===== src/rtl/code_loader_if.sv =====
// Byte-stream input and code-RAM write port bundle for code_loader.
// master = loader side, slave = byte source / code RAM / processor side.
interface code_loader_if #(
   parameter int ADDR_SIZE = 18,
   parameter int WORD_SIZE = 18
);
   logic [7:0]           rx_data;
   logic                 rx_valid;
   logic                 rx_ready;
   logic                 code_we;
   logic [ADDR_SIZE-1:0] code_addr;
   logic [WORD_SIZE-1:0] code_din;
   logic                 processor_reset;
   logic                 done;
   logic                 error;

   modport master (
      input  rx_data, rx_valid,
      output rx_ready, code_we, code_addr, code_din, processor_reset, done, error
   );

   modport slave (
      output rx_data, rx_valid,
      input  rx_ready, code_we, code_addr, code_din, processor_reset, done, error
   );
endinterface


===== src/rtl/code_loader.sv =====
// Framed byte-stream loader: A5, count_lo, count_hi, then 3-byte words written to code RAM.
// Define CODE_LOADER_CHECKSUM_EN to require a trailing XOR checksum byte before release.
module code_loader #(
   parameter int ADDR_SIZE = 18,
   parameter int WORD_SIZE = 18,
   parameter int MEM_SIZE  = 1024
) (
   input  logic          clock,
   input  logic          reset,
   code_loader_if.master bus
);
   localparam logic [7:0] SYNC_BYTE = 8'hA5;

   typedef enum logic [3:0] {
      IDLE, CNT_LO, CNT_HI, B0, B1, B2, CSUM, DONE, ERR
   } state_t;

   state_t               state_reg;
   logic [15:0]          count_reg;
   logic [15:0]          word_cnt_reg;
   logic [7:0]           b0_reg;
   logic [7:0]           b1_reg;
   logic                 code_we_reg;
   logic [ADDR_SIZE-1:0] code_addr_reg;
   logic [WORD_SIZE-1:0] code_din_reg;
   logic                 processor_reset_reg;
   logic                 done_reg;
   logic                 error_reg;

   logic [7:0]  rx;
   logic        is_sync;
   logic [15:0] count_full;

   assign rx         = bus.rx_data;
   assign is_sync    = (rx == SYNC_BYTE);
   assign count_full = {rx, count_reg[7:0]};

`ifdef CODE_LOADER_CHECKSUM_EN
   logic [7:0] csum_reg;

   // Running XOR starts fresh with count_lo, so the sync byte never contributes.
   always_ff @(posedge clock) begin
      if (reset) begin
         csum_reg <= 8'h00;
      end else if (bus.rx_valid) begin
         case (state_reg)
            CNT_LO:             csum_reg <= rx;
            CNT_HI, B0, B1, B2: csum_reg <= csum_reg ^ rx;
            default: ;
         endcase
      end
   end
`endif

   always_ff @(posedge clock) begin
      if (reset) begin
         state_reg           <= IDLE;
         count_reg           <= '0;
         word_cnt_reg        <= '0;
         b0_reg              <= '0;
         b1_reg              <= '0;
         code_we_reg         <= 1'b0;
         code_addr_reg       <= '0;
         code_din_reg        <= '0;
         processor_reset_reg <= 1'b1;
         done_reg            <= 1'b0;
         error_reg           <= 1'b0;
      end else begin
         code_we_reg <= 1'b0;
         if (bus.rx_valid) begin
            case (state_reg)
               IDLE: begin
                  if (is_sync) state_reg <= CNT_LO;
               end
               CNT_LO: begin
                  count_reg[7:0] <= rx;
                  state_reg      <= CNT_HI;
               end
               CNT_HI: begin
                  count_reg    <= count_full;
                  word_cnt_reg <= '0;
                  if (count_full == 16'd0 || 32'(count_full) > MEM_SIZE) begin
                     state_reg <= ERR;
                     error_reg <= 1'b1;
                  end else begin
                     state_reg <= B0;
                  end
               end
               B0: begin
                  b0_reg    <= rx;
                  state_reg <= B1;
               end
               B1: begin
                  b1_reg    <= rx;
                  state_reg <= B2;
               end
               B2: begin
                  if (rx[7:2] != 6'd0) begin
                     state_reg <= ERR;
                     error_reg <= 1'b1;
                  end else begin
                     code_we_reg   <= 1'b1;
                     code_addr_reg <= ADDR_SIZE'(word_cnt_reg);
                     code_din_reg  <= WORD_SIZE'({rx[1:0], b1_reg, b0_reg});
                     word_cnt_reg  <= word_cnt_reg + 16'd1;
                     if (word_cnt_reg == count_reg - 16'd1) begin
`ifdef CODE_LOADER_CHECKSUM_EN
                        state_reg <= CSUM;
`else
                        state_reg           <= DONE;
                        done_reg            <= 1'b1;
                        processor_reset_reg <= 1'b0;
`endif
                     end else begin
                        state_reg <= B0;
                     end
                  end
               end
`ifdef CODE_LOADER_CHECKSUM_EN
               CSUM: begin
                  if (rx == csum_reg) begin
                     state_reg           <= DONE;
                     done_reg            <= 1'b1;
                     processor_reset_reg <= 1'b0;
                  end else begin
                     state_reg <= ERR;
                     error_reg <= 1'b1;
                  end
               end
`endif
               DONE: begin
                  // A new sync re-arms the loader and puts the processor back in reset.
                  if (is_sync) begin
                     state_reg           <= CNT_LO;
                     done_reg            <= 1'b0;
                     processor_reset_reg <= 1'b1;
                  end
               end
               ERR: begin
                  if (is_sync) begin
                     state_reg <= CNT_LO;
                     error_reg <= 1'b0;
                  end
               end
               default: state_reg <= IDLE;
            endcase
         end
      end
   end

   assign bus.rx_ready        = 1'b1;
   assign bus.code_we         = code_we_reg;
   assign bus.code_addr       = code_addr_reg;
   assign bus.code_din        = code_din_reg;
   assign bus.processor_reset = processor_reset_reg;
   assign bus.done            = done_reg;
   assign bus.error           = error_reg;
endmodule


===== src/flat_wrapper.sv =====
// flat-port wrapper written by rule: the top's interface ports become plain ports
module code_loader_flat 
#(
   parameter int ADDR_SIZE = 18,
   parameter int WORD_SIZE = 18,
   parameter int MEM_SIZE  = 1024
)
  (clock, reset, bus_rx_data, bus_rx_valid, bus_rx_ready, bus_code_we, bus_code_addr, bus_code_din, bus_processor_reset, bus_done, bus_error);
  code_loader_if #(.ADDR_SIZE(ADDR_SIZE), .WORD_SIZE(WORD_SIZE)) bus_i ();
  input  logic clock;
  input  logic reset;
  input wire logic [$bits(bus_i.rx_data)-1:0] bus_rx_data;
  input wire logic [$bits(bus_i.rx_valid)-1:0] bus_rx_valid;
  output wire logic [$bits(bus_i.rx_ready)-1:0] bus_rx_ready;
  output wire logic [$bits(bus_i.code_we)-1:0] bus_code_we;
  output wire logic [$bits(bus_i.code_addr)-1:0] bus_code_addr;
  output wire logic [$bits(bus_i.code_din)-1:0] bus_code_din;
  output wire logic [$bits(bus_i.processor_reset)-1:0] bus_processor_reset;
  output wire logic [$bits(bus_i.done)-1:0] bus_done;
  output wire logic [$bits(bus_i.error)-1:0] bus_error;
  assign bus_i.rx_data = bus_rx_data;
  assign bus_i.rx_valid = bus_rx_valid;
  assign bus_rx_ready = bus_i.rx_ready;
  assign bus_code_we = bus_i.code_we;
  assign bus_code_addr = bus_i.code_addr;
  assign bus_code_din = bus_i.code_din;
  assign bus_processor_reset = bus_i.processor_reset;
  assign bus_done = bus_i.done;
  assign bus_error = bus_i.error;
  code_loader #(.ADDR_SIZE(ADDR_SIZE), .WORD_SIZE(WORD_SIZE), .MEM_SIZE(MEM_SIZE)) u_core (.clock(clock), .reset(reset), .bus(bus_i));
endmodule

===== config.mk =====
export PLATFORM = ihp-sg13g2
export DESIGN_NAME = code_loader_flat
export DESIGN_NICKNAME = d
export VERILOG_FILES = /design/src/rtl/code_loader_if.sv /design/src/rtl/code_loader.sv /design/src/flat_wrapper.sv
export SDC_FILE = /design/constraint.sdc
export NUM_CORES = 1
export LEC_CHECK = 0
export ABC_AREA = 1
export BUFFER_PORTS_ARGS = -buffer_cell sg13g2_buf_2
export CORE_ASPECT_RATIO = 1.2
export CORE_MARGIN = 20
export CORE_UTILIZATION = 53
export CTS_CLUSTER_DIAMETER = 100
export DETAILED_ROUTE_END_ITERATION = 6
export PLACE_DENSITY = 0.75
export SETUP_SLACK_MARGIN = 0.05
export SLEW_MARGIN = 20
export SYNTH_ARGS = -nofsm -noshare
export SYNTH_HDL_FRONTEND = slang
export SYNTH_SLANG_ARGS = --single-unit

===== constraint.sdc =====
create_clock -name clock -period 2 [get_ports clock]
set_input_delay 0.4 -clock clock [delete_from_list [all_inputs] [get_ports clock]]
set_output_delay 0.4 -clock clock [all_outputs]
set_load 0.05 [all_outputs]

==> results of run 1 <==
-- worst paths after layout --
| path | startpoint | endpoint | slack, ps | depth (start not counted) |
|---|---|---|---|---|
| setup / recovery | u_core.count_reg[0]$_SDFFE_PP0P_ | u_core.state_reg[2]$_SDFFE_PP0P_ | 110 | 17 |
| hold / removal | u_core.bus.code_addr[4]$_SDFFE_PP0P_ | u_core.bus.code_addr[4]$_SDFFE_PP0P_ | 280 | 2 |
| setup reg to reg | u_core.count_reg[0]$_SDFFE_PP0P_ | u_core.state_reg[2]$_SDFFE_PP0P_ | 110 | 17 |
| hold reg to reg | u_core.bus.code_addr[4]$_SDFFE_PP0P_ | u_core.bus.code_addr[4]$_SDFFE_PP0P_ | 280 | 2 |
-- power breakdown --
part           switching (uW)  internal, uW  total (uW)
clock                     448           612        1060
combinational             723           549        1270
sequential               85.4          2660        2740
total                    1260          3820        5080
-- cell type report --
class	count	area, um2
flip-flops and latches	90	4420
multi-input cells	330	3120
repair buffers	106	885
clock buffers	17	392
inverters	103	582
tie cells	93	675
clock inverters	6	32.7
fillers	781	5010
-- Yosys cell counts, drive strengths merged --
library cell  instances
xor2                  2
tiehi                 1
a21oi                82
dfrbpq               90
nand2                56
nand2b                4
buf                  34
a22oi                 1
xnor2                14
nand3b                1
nor2b                 3
a21o                  1
nor4                  3
and2                  2
nor3                 23
inv                 103
nand4                 6
a221oi                1
tielo                 1
o21ai                70
nand3                24
nor2                 37
-- cell families after synthesis --
family / Yosys count / share of synthesized area (%)
buffers and inverters: 137 / 10.4
AO/OA/AOI/OAI: 155 / 17.0
AND/OR/NAND/NOR: 159 / 17.0
flip-flops: 90 / 52.6
XOR/XNOR: 16 / 2.77
other: 2 / 0.173
-- repair_timing --
item | in CTS | in global routing
pin swaps | 0 | 12
setup buffers | 1 | 12
gates resized for setup | 0 | 15
setup endpoints to repair | 2 | 7
-- per-layer routing --
metal	vias up	global-route usage [%]	share of wire (%)
Metal1	2141	-	-
Metal2	1693	18.6	54
Metal3	85	10.7	42
Metal4	0	0	3.7
Metal5	-	0	0
-- worst max-delay path, stage by stage, from the launching register on --
cell,delay (ps)
dfrbpq_2,190
nor2_2,80
nand3_1,130
nor3_2,130
nand3_1,160
nor3_2,140
nand3_1,120
buf_4,110
nor2_2,70
nand3_1,100
nand2_2,50
nand2_2,50
nand2_2,30
nand3_1,80
buf_4,100
buf_1,70
nand2b_1,90
a21oi_2,70
-- stage by stage --
stage / total power [uW] / instances / util [%]
floorplan: 3690 / 650 / -
global placement: 3840 / 709 / 63.0
detailed placement: 3880 / 709 / 63.0
CTS: 4940 / 733 / 65.9
global route: 5320 / 745 / 66.9
finish: 5080 / 745 / 66.9
==> flow_metrics.tcl, run 1 <==
set metrics [dict create \
    critical_path_arrival_ps 2110 \
    skew_ps 6.39 \
    final_area_um2 10100 \
    path_max_fanout 4 \
    power_density_nw_per_um2 502 \
    path_class "reg -> reg" \
    maxSlewHeadroom_pct 87.6 \
    holdWs_ps 283 \
    first_pass_iters 4 \
    vias 3919 \
    place.gp.congestion 0.511 \
    drive_above_1_share_pct 16.2 \
    finalWorstSetupSlack_ps 107 \
    outcome "complete, but fails checks" \
    fin_nets 752 \
    antenna_found_initial 0 \
    grt_max_degree 17 \
    taps 0 \
    violations "fanout limit" \
    finalSetupTns_ps 0 \
    cts_root_buf "buf_4" \
    ys_top_cells_by_area "dfrbpq_1, a21oi_1, o21ai_1, inv_1, nand2_1" \
    clk_latency_ps 340 \
    max-vdd-ir-drop_mv 7.97 \
    grt.overflow.total 0 \
    vias_per_cell 5.26 \
    final_cell_mix "inv_1, tiehi, dfrbpq_1" \
    drv_fanout 1 \
    io_buffers 48 \
    path_clk_slew_ps 40 \
    wl_metal4_um 519 \
    fmax_ghz 0.528 \
    area_growth_pct 20.7 \
    ys_warn_count 1 \
    wirelength_metal2_um 7700 \
    syn_inst 559 \
    startpoint_type "flip-flop" \
    wl_metal3_um 5960 \
    worst_slew_pin_slew_ps 312 \
    drc 0 \
    cts_tree "built" \
    post_dp_cell_area_um2 9520 \
    postCtsHoldBufs 0 \
    crit_path_end_kind "flip-flop" \
    rsz0062_at_grt "true" \
    hold_viol_final 0 \
    final_common_cell "inv_1" \
    cap_violations 0 \
    netlist_area_um2 8380 \
    drt_iter0_drc 204 \
    post-route-period-util_pct 94.6 \
    required_ps 2210 \
    cts.path.max_buffers 2 \
    yosys.area.top_type_share_pct 52.6 \
    setup_viol 0 \
    dpl.hpwl_um 11100 \
    diodes 0 \
    synth_area_leader_cell "dfrbpq_1" \
    largest_register_ffs 18 \
    row_count 35 \
    yosys_register_bits 90 \
    ys_seq_area_share_pct 52.6 \
    drt-total-wl_um 14200 \
    min_period_ps 1890 \
    track_usage_pct 7.08 \
    start_util_pct 55.4 \
    power_leakage_uw 0.357 \
    slew_violations 0 \
    post_drt_wl_per_cell_um 19.0 \
    min_path_type "reg -> reg" \
    io-pin-count 52 \
    die_x_um 155 \
    htreeDepth 4 \
    dieArea_um2 27500 \
    cts_made_buffers 17 \
    core_area_um2 15100 \
    die_h_um 178 \
    synth.avg_cell_area_um2 15.0 \
    clock_sinks 90 \
    ant_nets 0 \
    dp_worst_setup_slack_ps 16.3 \
    grt_pass1_wl_um 22400 \
    first_global_vias 3745 \
    synth.distinct_cells 33 \
]
Note: power is estimated with default switching activity, not from simulation.
==> run 2: changes to the inputs <==
Settings changed: ABC_AREA 1 to unset.
==> flow_metrics.tcl, run 2 <==
set metrics [dict create \
    yosys_register_bits 90 \
    path_class "reg -> reg" \
    yosys.area.top_type_share_pct 51.6 \
    worst_slew_pin_slew_ps 520 \
    row_count 36 \
    power_density_nw_per_um2 445 \
    critical_path_arrival_ps 1970 \
    area_growth_pct 17.1 \
    ys_top_cells_by_area "dfrbpq_1, nand2_1, a21oi_1, mux2_1, buf_1" \
    first_global_vias 3926 \
    cts_made_buffers 17 \
    clock_sinks 90 \
    crit_path_end_kind "flip-flop" \
    wl_metal3_um 6430 \
    comb_power_share_pct 17.6 \
    start_util_pct 54.3 \
    final_common_cell "nand2_1" \
    p_sw_uw 958 \
    ant_nets 0 \
    netlist_area_um2 8540 \
    finalWorstSetupSlack_ps 253 \
    wirelength_metal2_um 8900 \
    synth_comb_area_leader "simple AND/OR/NAND/NOR gates" \
    drc 0 \
    slew_violations 0 \
    htreeDepth 4 \
    path_max_fanout 8 \
    synth_common_cells "nand2_1, dfrbpq_1, a21oi_1, buf_1, nor2_1" \
    clk_latency_ps 340 \
    slowest_delay_ps 370 \
    wl_metal4_um 477 \
    cts_root_buf "buf_4" \
    synth.distinct_cells 33 \
    cts.path.max_buffers 2 \
    synth-simple-area-share_pct 25.3 \
    fmax_ghz 0.572 \
    min_path_type "in -> reg" \
    setup_viol 0 \
    skew_ps 5.16 \
    dp_worst_setup_slack_ps 121 \
    rsz0062_at_grt "false" \
    vias 3934 \
    muxShareOfSynthArea_pct 4.04 \
    pwr-share-clk_pct 24.0 \
    finalNonFillerCells 680 \
    drt-total-wl_um 15800 \
    dieArea_um2 27900 \
    antenna_found_initial 0 \
    diodes 0 \
    taps 0 \
    drv_fanout 1 \
    synth.avg_cell_area_um2 16.3 \
    track_usage_pct 7.89 \
    synth-compound-area-share_pct 10.1 \
    dp.cells 657 \
    die_h_um 179 \
    core_area_um2 15700 \
    fin_nets 687 \
    hold_viol_final 0 \
    post_drt_wl_per_cell_um 23.2 \
    synth_area_leader_cell "dfrbpq_1" \
    maxSlewHeadroom_pct 79.3 \
    power_frac_seq_pct 58.5 \
    path_cells "or4_1, nor4_2, a21oi_2, a221oi_1, or3_1, o21ai_1" \
    post-route-period-util_pct 87.4 \
    synth_ff_type "dfrbpq_1" \
    cp_slowest_cell "nor4_2" \
    io_buffers 48 \
    cts_tree "built" \
    dpl.hpwl_um 12200 \
    die_x_um 156 \
    grt_pass1_wl_um 25000 \
    cap_violations 0 \
    cts_resized 0 \
    p_total_uw 4450 \
    violations "fanout limit" \
    ys_seq_area_share_pct 51.6 \
    grt.overflow.total 0 \
    post-cts-setup-buffers 0 \
    swShare_pct 21.5 \
    min_period_ps 1750 \
    finalSetupTns_ps 0 \
    drt_iter0_drc 266 \
    place.gp.congestion 0.475 \
    synth.most_common_cell "nand2_1" \
    p_int_uw 3490 \
    ys_warn_count 1 \
    grt_max_degree 17 \
    path_clk_slew_ps 40 \
    drive_above_1_share_pct 11.3 \
    required_ps 2220 \
    max-vdd-ir-drop_mv 6.72 \
    outcome "complete, but fails checks" \
    postCtsHoldBufs 0 \
    syn_inst 525 \
    first_pass_iters 4 \
    startpoint_type "flip-flop" \
    power_leakage_uw 0.402 \
    synth_xor_area_share_pct 4.08 \
    io-pin-count 52 \
    final_cell_mix "nand2_1, tiehi, dfrbpq_1" \
    vias_per_cell 5.79 \
    largest_register_ffs 18 \
]
run 2: changes by cell type in the layout (fill, tap and decap cells not counted), moves of 7 or more:
cell,before,now
inv_1,103,21
nand2_1,43,109
o21ai_1,70,12
nor2b_1,1,22
buf_1,51,31
mux2_1,0,19
a21oi_1,78,63
nand2_2,13,0
xor2_1,2,15
nand3_1,24,13
nand2b_1,3,13
nor2_2,10,0
or3_1,0,7
run 2: layer usage:
metal,GRT usage [%],share of wire (%)
Metal2,21.2,56
Metal3,11.5,41
Metal4,0,3.0
Metal5,0,0
run 2: per-stage QoR:
stage	utilization (%)	hold slack (ps)	cell area [um2]
6_report	63.5	270	10000
5_1_grt	63.5	241	10000
3_5_place_dp	60.8	288	9580
4_1_cts	63.5	257	10000
3_3_place_gp	60.8	282	9580
2_1_floorplan	-	273	9200
run 2: logic make-up (layout without fill, tap and decap cells):
family	after synthesis	count (layout)
AND/OR/NAND/NOR	245	245
flip-flops	90	90
AO/OA/AOI/OAI	89	89
buffers and inverters	56	120
XOR/XNOR	24	24
multiplexers	19	19
other	2	93
run 2: final timing paths:
| kind | to | cells past startpoint | start | slack, ps |
|---|---|---|---|---|
| max | u_core.bus.done$_SDFFE_PP0P_ | 6 | u_core.count_reg[2]$_SDFFE_PP0P_ | 250 |
| min | u_core.b0_reg[4]$_SDFFE_PP0P_ | 3 | bus_rx_data[4] | 270 |
| max reg2reg | u_core.bus.done$_SDFFE_PP0P_ | 6 | u_core.count_reg[2]$_SDFFE_PP0P_ | 250 |
| min reg2reg | u_core.bus.code_din[2]$_SDFFE_PP0P_ | 2 | u_core.bus.code_din[2]$_SDFFE_PP0P_ | 300 |
run 2: power by group through the flow:
stage | Combinational [uW] | Clock, uW | Sequential [uW]
final | 781 | 1070 | 2600
after global routing | 849 | 1170 | 2610
after CTS | 764 | 1090 | 2600
after detailed placement | 758 | 0 | 2630
after global placement | 728 | 0 | 2630
after floorplan | 635 | 0 | 2600
run 2: layout make-up:
class                      count  area [um2]
fill                         804        5740
sequential                    90        4410
multi-input combinational    377        3710
timing repair buffer          82         699
tie                           93         675
clock buffer                  17         392
inverter                      15        81.6
clock inverter                 6        32.7
run 2: critical path, delay by kind of cell (launching register included):
| family | cells | cell delay, ps |
|---|---|---|
| AOI/OAI and AO/OA | 3 | 530 |
| DFF | 1 | 230 |
| and+or+nand+nor | 3 | 860 |
==> run 3: changes to the inputs <==
Settings changed: RECOVER_POWER set to 25, SKIP_CTS_REPAIR_TIMING set to 1.
==> flow_metrics.tcl, run 3 (same netlist as run 2, synthesis figures left out) <==
set metrics [dict create \
    dieArea_um2 27900 \
    critical_path_arrival_ps 1960 \
    ant_nets 0 \
    rsz0062_at_grt "false" \
    fin_nets 687 \
    dp_worst_setup_slack_ps 121 \
    first_global_vias 3926 \
    grt_max_degree 17 \
    first_pass_iters 4 \
    min_period_ps 1750 \
    finalWorstSetupSlack_ps 254 \
    finalSetupTns_ps 0 \
    core_area_um2 15700 \
    track_usage_pct 7.89 \
    cp_num_buf_inv 0 \
    vias_per_cell 5.73 \
    largest_register_ffs 18 \
    final_core_util_pct 63.2 \
    clock_sinks 90 \
    wl_metal3_um 6290 \
    violations "fanout limit" \
    power_density_nw_per_um2 447 \
    slew_violations 0 \
    post-route-period-util_pct 87.3 \
    startpoint_type "flip-flop" \
    path_cells "or4_1, nor4_2, a21oi_2, a221oi_1, or3_1, o21ai_1" \
    cap_violations 0 \
    max-vdd-ir-drop_mv 6.73 \
    multi_input_area_um2 3710 \
    io-pin-count 52 \
    dpl.hpwl_um 12200 \
    worst_slew_pin_slew_ps 523 \
    cts_made_buffers 17 \
    path_class "reg -> reg" \
    place.gp.congestion 0.475 \
    final_cell_mix "nand2_1, tiehi, dfrbpq_1" \
    path_max_fanout 8 \
    die_h_um 179 \
    area_growth_pct 16.4 \
    fmax_ghz 0.573 \
    slowest_delay_ps 380 \
    drive_above_1_share_pct 6.62 \
    htreeDepth 4 \
    taps 0 \
    path_clk_slew_ps 40 \
    drc 0 \
    skew_ps 3.46 \
    die_x_um 156 \
    drt-total-wl_um 15700 \
    wl_metal4_um 688 \
    hold_viol_final 0 \
    wirelength_metal2_um 8700 \
    cts_tree "built" \
    power_leakage_uw 0.401 \
    vias 3899 \
    required_ps 2220 \
    io_buffers 48 \
    fill_cells 826 \
    maxSlewHeadroom_pct 79.2 \
    row_count 36 \
    grt_pass1_wl_um 25000 \
    diodes 0 \
    min_path_type "in -> reg" \
    post_drt_wl_per_cell_um 23.1 \
    cts.path.max_buffers 2 \
    final_common_cell "nand2_1" \
    cp_slowest_cell "nor4_2" \
    antenna_found_initial 0 \
    grt.overflow.total 0 \
    seqCellArea_um2 4410 \
    setup_viol 0 \
    clk_latency_ps 340 \
    outcome "complete, but fails checks" \
    crit_path_end_kind "flip-flop" \
    critPathTopFamily "simple AND/OR/NAND/NOR gates" \
    drt_iter0_drc 215 \
    start_util_pct 54.3 \
    drv_fanout 1 \
    cts_root_buf "buf_4" \
]
==> run 3: changes by cell type in the layout (fill, tap and decap cells not counted) <==
cell,previous run,this run
buf_1,31,63
buf_2,49,17
==> run 3: cell type report <==
class / instances / area share, %
clock inverter: 6 / 0.328
inverter: 15 / 0.821
timing repair buffer: 82 / 6.44
multi-input combinational: 377 / 37.3
clock buffer: 17 / 3.94
sequential: 90 / 44.3
tie: 93 / 6.79
==> run 3: final timing paths <==
kind                                  startpoint                                   to  slack (ps)  depth (start not counted)
max             u_core.count_reg[2]$_SDFFE_PP0P_         u_core.bus.done$_SDFFE_PP0P_         250                          6
min                               bus_rx_data[4]        u_core.b0_reg[4]$_SDFFE_PP0P_         270                          3
max reg2reg     u_core.count_reg[2]$_SDFFE_PP0P_         u_core.bus.done$_SDFFE_PP0P_         250                          6
min reg2reg  u_core.bus.code_din[2]$_SDFFE_PP0P_  u_core.bus.code_din[2]$_SDFFE_PP0P_         290                          2
==> run 3: metrics by stage <==
stage | hold WS [ps] | instances | instance area [um2] | total power, uW
2_1_floorplan | 273 | 616 | 9200 | 3230
3_5_place_dp | 288 | 657 | 9580 | 3390
3_3_place_gp | 282 | 657 | 9580 | 3350
4_1_cts | 257 | 680 | 10000 | 4460
6_report | 272 | 680 | 9940 | 4450
5_1_grt | 241 | 680 | 9940 | 4620
==> run 3: power breakdown <==
part	internal (uW)	switching [uW]
Clock	612	453
Combinational	338	442
Sequential	2540	59.6
Total	3490	954
==> run 3: per-layer routing <==
metal | up-vias | track usage, % | part of all wire (%)
Metal1 | 2057 | - | -
Metal5 | - | 0 | 0
Metal4 | 0 | 0 | 4.4
Metal2 | 1741 | 21.2 | 55
Metal3 | 101 | 11.5 | 40
==> run 3: tightest hold or removal path, cell delays in order <==
cell and delay (ps):
buf_2 80, nand2_1 40, a21oi_1 50
